$ cat src/rtl/traffic_light_pkg.sv
// -----------------------------------------------------------------------------
// traffic_light_pkg
// Shared definitions for the traffic light monitor: one-hot light codes,
// tracked phase encoding and small decode helpers.
//   LIGHT_RED/LIGHT_YELLOW/LIGHT_GREEN : one-hot light codes (bit2/bit1/bit0)
//   phase_e                            : 2-bit tracked phase per direction
//   code_valid()                       : true for exactly one of the three codes
//   decode_phase()                     : light code -> phase (UNKNOWN if invalid)
// -----------------------------------------------------------------------------
package traffic_light_pkg;

    localparam logic [2:0] LIGHT_RED    = 3'b100;
    localparam logic [2:0] LIGHT_YELLOW = 3'b010;
    localparam logic [2:0] LIGHT_GREEN  = 3'b001;

    typedef enum logic [1:0] {
        PH_UNKNOWN = 2'd0,
        PH_RED     = 2'd1,
        PH_GREEN   = 2'd2,
        PH_YELLOW  = 2'd3
    } phase_e;

    function automatic logic code_valid(input logic [2:0] code);
        return (code == LIGHT_RED) || (code == LIGHT_YELLOW) || (code == LIGHT_GREEN);
    endfunction

    function automatic phase_e decode_phase(input logic [2:0] code);
        phase_e ph;
        case (code)
            LIGHT_RED:    ph = PH_RED;
            LIGHT_YELLOW: ph = PH_YELLOW;
            LIGHT_GREEN:  ph = PH_GREEN;
            default:      ph = PH_UNKNOWN;
        endcase
        return ph;
    endfunction

endpackage

$ cat src/rtl/light_phase_tracker.sv
// -----------------------------------------------------------------------------
// light_phase_tracker
// Tracks the phase of one light direction, its dwell time and the number of
// completed GREEN->YELLOW->RED cycles. The error outputs are combinational
// detections for the sample currently on light_i; the parent registers them.
// Ports:
//   clk          in   rising-edge clock
//   reset        in   asynchronous active-low reset
//   light_i      in   3-bit one-hot light code
//   state_o      out  tracked phase (registered)
//   cycles_o     out  completed cycle count, wraps (registered)
//   seq_err_o    out  illegal transition in current sample
//   dwell_err_o  out  GREEN too short / YELLOW wrong length on leaving
//   code_err_o   out  non-one-hot code in current sample
// -----------------------------------------------------------------------------
module light_phase_tracker
    import traffic_light_pkg::*;
#(
    parameter int MIN_GREEN  = 5,
    parameter int YELLOW_CYC = 1,
    parameter int CNT_W      = 8
) (
    input  logic             clk,
    input  logic             reset,
    input  logic [2:0]       light_i,
    output logic [1:0]       state_o,
    output logic [CNT_W-1:0] cycles_o,
    output logic             seq_err_o,
    output logic             dwell_err_o,
    output logic             code_err_o
);

    localparam logic [CNT_W-1:0] MIN_G_CNT  = CNT_W'(MIN_GREEN);
    localparam logic [CNT_W-1:0] YEL_CNT    = CNT_W'(YELLOW_CYC);
    localparam logic [CNT_W-1:0] DWELL_ONE  = CNT_W'(1);

    phase_e           state_q, state_d;
    logic [CNT_W-1:0] dwell_q, dwell_d;
    logic [CNT_W-1:0] cycles_q, cycles_d;
    phase_e           obs;

    // NOTE: every output of this block gets a default first, so no path
    // through the if/else chain can leave a value unassigned and infer a latch.
    always_comb begin
        state_d     = state_q;
        dwell_d     = dwell_q;
        cycles_d    = cycles_q;
        seq_err_o   = 1'b0;
        dwell_err_o = 1'b0;
        code_err_o  = 1'b0;
        obs         = decode_phase(light_i);

        if (!code_valid(light_i)) begin
            code_err_o = 1'b1;
            state_d    = PH_UNKNOWN;
            dwell_d    = '0;
        end else if (state_q == PH_UNKNOWN) begin
            // Entering from UNKNOWN is always accepted without any checks.
            state_d = obs;
            dwell_d = DWELL_ONE;
        end else if (obs == state_q) begin
            if (dwell_q != '1) dwell_d = dwell_q + DWELL_ONE;
        end else begin
            // Any phase change restarts dwell; dwell is only judged on legal moves.
            state_d = obs;
            dwell_d = DWELL_ONE;
            if (state_q == PH_GREEN && obs == PH_YELLOW) begin
                dwell_err_o = (dwell_q < MIN_G_CNT);
            end else if (state_q == PH_YELLOW && obs == PH_RED) begin
                dwell_err_o = (dwell_q != YEL_CNT);
                cycles_d    = cycles_q + DWELL_ONE;
            end else if (!(state_q == PH_RED && obs == PH_GREEN)) begin
                seq_err_o = 1'b1;
            end
        end
    end

    // NOTE: sequential state uses non-blocking assignments so all registers
    // update together from values sampled before the edge.
    always_ff @(posedge clk or negedge reset) begin
        if (!reset) begin
            state_q  <= PH_UNKNOWN;
            dwell_q  <= '0;
            cycles_q <= '0;
        end else begin
            state_q  <= state_d;
            dwell_q  <= dwell_d;
            cycles_q <= cycles_d;
        end
    end

    assign state_o  = state_q;
    assign cycles_o = cycles_q;

endmodule

$ cat src/rtl/traffic_light_monitor.sv
// -----------------------------------------------------------------------------
// traffic_light_monitor
// Synthesizable checker for a two-direction traffic light interface. Tracks
// each direction's phase, counts completed cycles and flags conflicts, illegal
// transitions, dwell violations and invalid codes one cycle after the sample.
// Configuration macro: STICKY_ERR_EN - when defined every err_* latches high
// until reset; otherwise err_* are single-cycle pulses.
// Ports:
//   clk, reset               clock, asynchronous active-low reset
//   light_A, light_B         3-bit one-hot light codes (R/Y/G = bit2/1/0)
//   state_A, state_B         tracked phase: 0 UNKNOWN, 1 RED, 2 GREEN, 3 YELLOW
//   err_conflict             both directions valid and non-RED
//   err_seq_A/B              illegal phase transition
//   err_dwell_A/B            GREEN too short or YELLOW wrong length
//   err_code_A/B             non-one-hot code
//   cycles_A/B               completed G->Y->R cycles, wraps
// -----------------------------------------------------------------------------
module traffic_light_monitor
    import traffic_light_pkg::*;
#(
    parameter int MIN_GREEN  = 5,
    parameter int YELLOW_CYC = 1,
    parameter int CNT_W      = 8
) (
    input  logic             clk,
    input  logic             reset,
    input  logic [2:0]       light_A,
    input  logic [2:0]       light_B,
    output logic [1:0]       state_A,
    output logic [1:0]       state_B,
    output logic             err_conflict,
    output logic             err_seq_A,
    output logic             err_seq_B,
    output logic             err_dwell_A,
    output logic             err_dwell_B,
    output logic             err_code_A,
    output logic             err_code_B,
    output logic [CNT_W-1:0] cycles_A,
    output logic [CNT_W-1:0] cycles_B
);

    logic seq_a, seq_b, dwell_a, dwell_b, code_a, code_b, conflict;
    logic [6:0] det, err_d, err_q;

    light_phase_tracker #(.MIN_GREEN(MIN_GREEN), .YELLOW_CYC(YELLOW_CYC), .CNT_W(CNT_W)) u_trk_a (
        .clk         (clk),
        .reset       (reset),
        .light_i     (light_A),
        .state_o     (state_A),
        .cycles_o    (cycles_A),
        .seq_err_o   (seq_a),
        .dwell_err_o (dwell_a),
        .code_err_o  (code_a)
    );

    light_phase_tracker #(.MIN_GREEN(MIN_GREEN), .YELLOW_CYC(YELLOW_CYC), .CNT_W(CNT_W)) u_trk_b (
        .clk         (clk),
        .reset       (reset),
        .light_i     (light_B),
        .state_o     (state_B),
        .cycles_o    (cycles_B),
        .seq_err_o   (seq_b),
        .dwell_err_o (dwell_b),
        .code_err_o  (code_b)
    );

    // Conflict looks at the raw samples, independent of tracked phase.
    assign conflict = code_valid(light_A) && code_valid(light_B) &&
                      (light_A != LIGHT_RED) && (light_B != LIGHT_RED);

    assign det = {conflict, seq_a, seq_b, dwell_a, dwell_b, code_a, code_b};

    always_comb begin
`ifdef STICKY_ERR_EN
        err_d = err_q | det;
`else
        err_d = det;
`endif
    end

    // NOTE: only control/flag registers exist here, so all of them take the
    // asynchronous reset; nothing is memory-like that could skip it.
    always_ff @(posedge clk or negedge reset) begin
        if (!reset) err_q <= '0;
        else        err_q <= err_d;
    end

    assign {err_conflict, err_seq_A, err_seq_B, err_dwell_A,
            err_dwell_B, err_code_A, err_code_B} = err_q;

endmodule
$ cat config.mk
export PLATFORM = ihp-sg13g2
export DESIGN_NAME = traffic_light_monitor
export DESIGN_NICKNAME = d
export VERILOG_FILES = /design/src/rtl/traffic_light_pkg.sv /design/src/rtl/light_phase_tracker.sv /design/src/rtl/traffic_light_monitor.sv
export SDC_FILE = /design/constraint.sdc
export NUM_CORES = 1
export LEC_CHECK = 0
export ABC_AREA = 1
export ABC_CLOCK_PERIOD_IN_PS = 1150
export BUFFER_PORTS_ARGS = -buffer_cell sg13g2_buf_2
export CORE_MARGIN = 22
export CORE_UTILIZATION = 57
export CTS_BUF_LIST = sg13g2_buf_2 sg13g2_buf_4 sg13g2_buf_8
export DETAILED_ROUTE_END_ITERATION = 8
export PLACE_DENSITY = 0.93
export SYNTH_ARGS = -nofsm -noshare
export SYNTH_HDL_FRONTEND = slang
export SYNTH_SLANG_ARGS = --single-unit
export TNS_END_PERCENT = 100
$ cat constraint.sdc
create_clock -name clk -period 1.15 [get_ports clk]
set_input_delay 0 -clock clk [delete_from_list [all_inputs] [get_ports clk]]
set_output_delay 0 -clock clk [all_outputs]
set_load 0.02 [all_outputs]
$ cat ihp-sg13g2_excerpts/config.mk
# From ihp-sg13g2/config.mk (excerpt)
# A value set with ?= is a default, which the design's own settings replace.
export DONT_USE_CELLS += \
sg13g2_lgcp_1 \
sg13g2_sighold \
sg13g2_slgcp_1 \
sg13g2_dfrbp_2
export IO_PLACER_V ?= Metal2
export IO_PLACER_H ?= Metal3
export MIN_ROUTING_LAYER    ?= Metal2
export MAX_ROUTING_LAYER    ?= Metal5
$ cat ihp-sg13g2_excerpts/tech.lef
# From ihp-sg13g2/lef/sg13g2_tech.lef (excerpt)
LAYER Metal2
  TYPE ROUTING ;
  DIRECTION VERTICAL ;
  PITCH 0.48 ;
  WIDTH 0.20 ;
END Metal2
LAYER Metal3
  TYPE ROUTING ;
  DIRECTION HORIZONTAL ;
  PITCH 0.42 ;
  WIDTH 0.20 ;
END Metal3
LAYER Metal4
  TYPE ROUTING ;
  DIRECTION VERTICAL ;
  PITCH 0.48 ;
  WIDTH 0.20 ;
END Metal4
LAYER Metal5
  TYPE ROUTING ;
  DIRECTION HORIZONTAL ;
  PITCH 0.42 ;
  WIDTH 0.20 ;
END Metal5
# From ihp-sg13g2/lef/sg13g2_stdcell.lef (excerpt)
SITE CoreSite
  CLASS CORE ;
  SIZE 0.48 BY 3.78 ;
END CoreSite
$ cat ihp-sg13g2_excerpts/setRC.tcl
# From ihp-sg13g2/setRC.tcl (excerpt)
# Resistance in kohm and capacitance in pF, per um of wire. Final timing uses extracted values instead.
set_layer_rc -layer Metal2 -resistance 2.53519E-03 -capacitance 1.69121E-04
set_layer_rc -layer Metal3 -resistance 1.54329E-03 -capacitance 1.82832E-04
set_layer_rc -layer Metal4 -resistance 6.31424E-04 -capacitance 1.66454E-04
set_layer_rc -layer Metal5 -resistance 6.84051E-04 -capacitance 8.57431E-05
set_wire_rc -signal -resistance 2.07259E-03 -capacitance 1.73072E-04
set_wire_rc -clock -resistance 2.48603E-03 -capacitance 1.44812E-04
$ cat ihp-sg13g2_excerpts/cells.lib
/* Excerpt of the cell library that the flow read, with its values unchanged. Cells: for some kinds
   of gate, the type with the most total area after synthesis. It also covers part of the worst
   setup path after layout. Delay tables are given for some arcs of that path, cut to the rows and
   columns near its slews and loads. Where several tables fit an arc's edges, the slowest sets its
   delay; tables that set no delay on this path are left out. Further tables are examples, with
   their first few index points only. Other cells, attributes and tables are omitted. */
/* ihp-sg13g2/lib/sg13g2_stdcell_typ_1p20V_25C.lib */
library (sg13g2_stdcell_typ_1p20V_25C) {
  delay_model : table_lookup;
  capacitive_load_unit (1,pf);
  leakage_power_unit : "1pW";
  time_unit : "1ns";
  voltage_unit : "1V";
  nom_temperature : 25;
  nom_voltage : 1.2;
  operating_conditions (sg13g2_stdcell_typ_1p20V_25C) {
    process : 1;
    temperature : 25;
    voltage : 1.2;
  }
  power_lut_template (POWER_7x7ds1) {
    variable_1 : input_transition_time;
    variable_2 : total_output_net_capacitance;
  }
  lu_table_template (TIMING_DELAY_7x7ds1) {
    variable_1 : input_net_transition;
    variable_2 : total_output_net_capacitance;
  }
  power_lut_template (passive_POWER_7x1ds1) {
    variable_1 : input_transition_time;
  }
  cell (sg13g2_dfrbpq_1) {
    area : 48.9888;
    cell_leakage_power : 510.516;
    pin (Q) {
      direction : "output";
      function : "IQ";
    }
    pin (CLK) {
      direction : "input";
      capacitance : 0.00276968;
      internal_power () {
        rise_power (passive_POWER_7x1ds1) {
          index_1 ("0.0186, 0.0966, 0.174");
          values ( \
            "0.0110468, 0.0106605, 0.0106869" \
          );
        }
      }
    }
    pin (D) {
      direction : "input";
      capacitance : 0.00141962;
    }
    pin (RESET_B) {
      direction : "input";
      capacitance : 0.00508666;
    }
    ff (IQ,IQN) {
      clear : "RESET_B'";
      clocked_on : "CLK";
      next_state : "D";
    }
  }
  cell (sg13g2_dlygate4sd3_1) {
    area : 16.3296;
    pin (X) {
      direction : "output";
      function : "A";
      timing () {
        related_pin : "A";
        timing_sense : positive_unate;
        timing_type : combinational;
        cell_fall (TIMING_DELAY_7x7ds1) {
          index_1 ("0.0186, 0.0966, 0.174");
          index_2 ("0.001, 0.0234, 0.039");
          values ( \
            "0.35893, 0.437052, 0.476526", \
            "0.402075, 0.480173, 0.51913", \
            "0.438218, 0.516379, 0.555918" \
          );
        }
      }
    }
    pin (A) {
      direction : "input";
      capacitance : 0.00150175;
    }
  }
  cell (sg13g2_inv_2) {
    area : 7.2576;
    pin (Y) {
      direction : "output";
      function : "!(A)";
      timing () {
        related_pin : "A";
        timing_sense : negative_unate;
        timing_type : combinational;
        cell_rise (TIMING_DELAY_7x7ds1) {
          index_1 ("0.0186, 0.0966");
          index_2 ("0.001, 0.0468, 0.078");
          values ( \
            "0.0178818, 0.0843021, 0.127549", \
            "0.0336635, 0.126716, 0.171697" \
          );
        }
      }
    }
    pin (A) {
      direction : "input";
      capacitance : 0.00567488;
    }
  }
  cell (sg13g2_nand2_1) {
    area : 7.2576;
    cell_leakage_power : 81.2456;
    pin (Y) {
      direction : "output";
      function : "!(A*B)";
    }
    pin (A) {
      direction : "input";
      capacitance : 0.00288593;
    }
    pin (B) {
      direction : "input";
      capacitance : 0.00297812;
    }
  }
  cell (sg13g2_nor2_2) {
    area : 10.8864;
    pin (Y) {
      direction : "output";
      function : "!(A+B)";
      timing () {
        related_pin : "B";
        timing_sense : negative_unate;
        timing_type : combinational;
        cell_rise (TIMING_DELAY_7x7ds1) {
          index_1 ("0.0186, 0.0966");
          index_2 ("0.001, 0.0234, 0.039");
          values ( \
            "0.0310609, 0.0993172, 0.144975", \
            "0.0515849, 0.133242, 0.179925" \
          );
        }
      }
    }
    pin (A) {
      direction : "input";
      capacitance : 0.00580332;
    }
    pin (B) {
      direction : "input";
      capacitance : 0.00560432;
    }
  }
  cell (sg13g2_xnor2_1) {
    area : 14.5152;
    cell_leakage_power : 194.767;
    pin (Y) {
      direction : "output";
      function : "!(A^B)";
      internal_power () {
        related_pin : "B";
        rise_power (POWER_7x7ds1) {
          index_1 ("0.0186, 0.0966, 0.174");
          index_2 ("0.001, 0.0234, 0.039");
          values ( \
            "0.00795466, 0.0079216, 0.00774113", \
            "0.00761747, 0.00777512, 0.00773681", \
            "0.00762305, 0.00778906, 0.00773407" \
          );
        }
      }
    }
    pin (A) {
      direction : "input";
      capacitance : 0.00562179;
    }
    pin (B) {
      direction : "input";
      capacitance : 0.00508831;
    }
  }
  cell (sg13g2_xor2_1) {
    area : 14.5152;
    pin (X) {
      direction : "output";
      function : "(A^B)";
      timing () {
        related_pin : "B";
        timing_sense : positive_unate;
        timing_type : combinational;
        when : "!A";
        cell_rise (TIMING_DELAY_7x7ds1) {
          index_1 ("0.0186, 0.0966");
          index_2 ("0.001, 0.0234");
          values ( \
            "0.0748588, 0.203347", \
            "0.106176, 0.236836" \
          );
        }
      }
    }
    pin (A) {
      direction : "input";
      capacitance : 0.00574527;
    }
    pin (B) {
      direction : "input";
      capacitance : 0.00513561;
    }
  }
}
## The excerpt's cells in the synthesized netlist

Instances and area:

| library cell | number | area (sq um) |
|---|---|---|
| dfrbpq_1 | 43 | 2106.5 |
| xnor2_1 | 19 | 275.8 |
| nand2_1 | 37 | 268.5 |
| xor2_1 | 4 | 58.1 |
| nor2_2 | 3 | 32.7 |
| inv_2 | 2 | 14.5 |
| other types (16) | 112 | 934.4 |
| all cells | 220 | 3690.5 |

## Slew, load and delay along the final worst setup path

Extracted parasitics: loads include the wires, and delays are computed at the effective capacitance, not at the whole load.

| start of the path | value |
|---|---|
| kind | input to register |
| arrival at the input port | 0.0000 ns |

Arcs:

| library cell | pins | edges | wire delay to the input (ns) | input slew (ns) | fanout | load (pF) | cell delay (ns) | output arrival (ns) |
|---|---|---|---|---|---|---|---|---|
| dlygate4sd3_1 | A->X | fall->fall | 0.0000 | 0.0001 | 1 | 0.0071 | 0.3701 | 0.3701 |
| buf_2 | A->X | fall->fall | 0.0001 | 0.0483 | 3 | 0.0207 | 0.1014 | 0.4716 |
| inv_2 | A->Y | fall->rise | 0.0002 | 0.0440 | 3 | 0.0149 | 0.0457 | 0.5175 |
| nand3_1 | A->Y | rise->fall | 0.0002 | 0.0404 | 2 | 0.0112 | 0.1142 | 0.6319 |
| buf_2 | A->X | fall->fall | 0.0001 | 0.1134 | 2 | 0.0113 | 0.1167 | 0.7487 |
| nor2_2 | B->Y | fall->rise | 0.0001 | 0.0326 | 2 | 0.0092 | 0.0606 | 0.8094 |
| buf_2 | A->X | rise->rise | 0.0001 | 0.0567 | 6 | 0.0252 | 0.1116 | 0.9210 |
| inv_1 | A->Y | rise->fall | 0.0001 | 0.0614 | 2 | 0.0084 | 0.0528 | 0.9740 |
| nor2_1 | B->Y | fall->rise | 0.0000 | 0.0389 | 1 | 0.0057 | 0.0699 | 1.0439 |
| xor2_1 | B->X | rise->rise | 0.0000 | 0.0705 | 1 | 0.0072 | 0.1318 | 1.1757 |

| end of the path | value |
|---|---|
| arrival | 1.1758 ns |
| data required time | 1.2352 ns |
| setup slack | 0.0593 ns |

==> impl_metrics.csv <==
group,metric,value,unit
yosys,synth_seq_area_share,0.5708,
job,maxCapViolCount,0,
critical_path,cpMostUsedCell,"buf_2",
cts,root_buffer,"buf_4",
sta,min_period_over_period,0.9484,
place,dp_hpwl,4821,µm
place,port_buffers,34,
critical_path,crit_path_end,"u_trk_a.cycles_o[3]$_DFFE_PN0P_",
grt,overflow,0,
critical_path,cp-startpoint,"light_A[0]",
critical_path,slowest_stage,"dlygate4sd3_1",
yosys,ys_seq_elements,43,
hold_path,hold_path_class,"in -> async",
pwr,leakagePower,150.3,nW
sta,fin_crit,1.091,ns
sta,fin_skew,0.005390,ns
sta,rsz0062_at_grt,"false",
yosys,ys.flop_type,"dfrbpq_1",
critical_path,path_delay_family,"buffers and inverters",
cts,clk_pin_slew,0.04,ns
sta,tightest_slew,0.2458,ns
sta,holdWs,0.01433,ns
layout,areaGrowthSynthToFinish,18.29,%
sta,drv_fanout,0,
grt,antenna_found_initial,0,
die,n_tap_cell,0,
die,die_h,124.5,µm
grt,grt_pass1_vias,1606,
grt,grt_pass1_wl,9907,µm
place,dp_slack,-0.01512,ns
critical_path,reg2reg_to,"u_trk_b.dwell_q[0]$_DFFE_PN0P_",
critical_path,reg2reg_depth,7,
critical_path,slowest_delay,0.37,ns
die,fp.dieW,124.5,µm
sta,setup_violations,0,
die,num_rows,21,
critical_path,r2r_slack,0.12,ns
sta,hold_viol,0,
sta,setup_slack,0.05933,ns
critical_path,crit_path_cell_trace,"dlygate4sd3_1 -> buf_2 -> inv_2 -> nand3_1 -> buf_2 -> nor2_2 -> buf_2 -> inv_1 -> nor2_1 -> xor2_1",
critical_path,cp.depth,10,
place,dp_cells,265,
yosys,synthTopCellsByArea,"dfrbpq_1 57%, xnor2_1 7.5%, nand2_1 7.3%",
critical_path,cp-end-kind,"flop",
sta,maxSlewHeadroom,0.9020,
grt,use_metal4,0,
critical_path,startpoint_type,"primary input",
cts,clk_latency,0.22,ns
yosys,synth_top_area_frac,0.5708,
layout,drive_above_1_share,0.2257,
die,start_util,0.5800,
drt,drt-total-wl,6249,µm
drt,vias_per_cell,5.542,
critical_path,critPathMaxFanout,6,
critical_path,path_buf_inv,6,
drt,via_count,1596,
layout,layout.nets,293,
drt,remaining_drc_errors,0,
yosys,netlist_instances,220,
yosys,synth_most_common_cell,"dfrbpq_1",
die,core,6363,µm²
critical_path,rr_startpoint,"u_trk_b.dwell_q[0]$_DFFE_PN0P_",
sta,fmax,916.9,MHz
die,die_area,15490,µm²
pwr,power_density,683.6,nW/µm²
yosys,syn_avg_cell_area,16.77,µm²
sta,finalMaxSlewViolations,0,
grt,grt_usage,0.05781,
critical_path,arrival,1.18,ns
run_status,status,"finished clean",
yosys,syn-num-nets,228,
yosys,synth_cell_types,22,
yosys,yosys_warnings,1,
drt,wire_per_inst,21.70,µm
pwr,ir_drop,3.264,mV
yosys,synth.cell_area,3690,µm²
place,gp_congestion,0.5457,
layout,layoutNonFillerInstCount,288,
critical_path,criticalPathCategory,"in -> reg",
layout,diodes,0,
yosys,yosysTopAreaCell,"dfrbpq_1",
yosys,synth_top_cells_by_count,"43 x dfrbpq_1, 37 x nand2_1, 27 x inv_1",
grt,use_metal2,0.1511,
grt,use_metal3,0.08809,
cts,cts_made_buffers,9,
cts,cts_buffer_depth,2,
sta,setup_tns,0,ns
drt,drtIter0Drc,73,
drt,ant_nets,0,
critical_path,worst_ep_required_time,1.24,ns
cts,cts_tree,"done",
cts,htree_levels,3,
grt,grt_start_max_net_pins,9,
grt,grt.busiest_layer,"Metal2",
drt,dr.pass1.iters,4,
cts,clkSinkCount,43,
die,io_pins,35,
==> timing repair <==
item                       4_1_cts  5_1_grt
setup buffers                    1        7
hold buffers                     2        0
setup endpoints to repair        1       20
pin swaps                        1        4
hold endpoints to repair         2        0
resized for setup                0        7
==> flip-flops by register name, indices dropped and copies added (netlist names) <==
register,flops
u_trk_a.state_o,2
u_trk_a.cycles_o,8
u_trk_b.cycles_o,8
u_trk_b.dwell_q,8
u_trk_b.state_o,2
err_q,7
u_trk_a.dwell_q,8
==> worst min-delay path by stage <==
stage,start,cells after the start,end
after floorplan,reset,0,err_q[0]$_DFF_PN0_
after global placement,light_A[0],3,u_trk_a.state_o[1]$_DFFE_PN0P_
after detailed placement,light_A[0],3,u_trk_a.state_o[1]$_DFFE_PN0P_
after CTS,reset,1,u_trk_a.dwell_q[0]$_DFFE_PN0P_
after global routing,reset,1,u_trk_a.dwell_q[0]$_DFFE_PN0P_
final,reset,1,u_trk_a.dwell_q[0]$_DFFE_PN0P_
==> per-stage QoR <==
step | total power [mW] | area, µm² | utilization
CTS | 2.999 | 4284 | 0.6732
finish | 2.984 | 4365 | 0.6861
global route | 3.091 | 4365 | 0.6861
detailed placement | 2.377 | 4079 | 0.6410
floorplan | 2.267 | 3690 | -
global placement | 2.363 | 4079 | 0.6410
==> report_power, final <==
part	total, mW	internal [mW]	switching [mW]
logic	0.230	0.0895	0.140
clock network	0.620	0.300	0.319
registers	2.13	2.09	0.0415
total	2.98	2.48	0.501
==> per-layer routing <==
layer | wire length [µm] | share of wire
Metal5 | 0 | 0
Metal4 | 100 | 0.016
Metal3 | 2668 | 0.43
Metal2 | 3480 | 0.56
==> final cells by class <==
type                    instances  area [µm²]
multi-input cells             146        1424
fillers                       294        1998
repair buffers                 56       513.5
flip-flops and latches         43        2107
clock buffers                   9       130.6
inverters                      29       163.3
clock inverters                 5       27.22
==> cells by family (layout without fill, tap and decap cells) <==
| kind of cell | Yosys count | in the layout | share of synthesized area |
|---|---|---|---|
| AOI/OAI and AO/OA | 20 | 20 | 0.04916 |
| xor gates and xnor gates | 23 | 23 | 0.09046 |
| buffers and inverters | 31 | 99 | 0.04818 |
| DFF | 43 | 43 | 0.5708 |
| and+or+nand+nor | 103 | 103 | 0.2414 |
==> cell usage in the layout, fill, tap and decap left out <==
cell and n:
a21oi_1 16, buf_1 14, buf_2 37, buf_4 12, dfrbpq_1 43, dlygate4sd3_1 2, inv_1 31, inv_2 3
nand2_1 36, nand2_2 3, nand2b_1 1, nand3_1 18, nand3b_1 2, nand4_1 3, nor2_1 13, nor2_2 5
nor2b_1 8, nor2b_2 1, nor3_1 7, nor3_2 4, nor4_1 2, o21ai_1 4, xnor2_1 19, xor2_1 4
(Power assumes the default switching activity.)
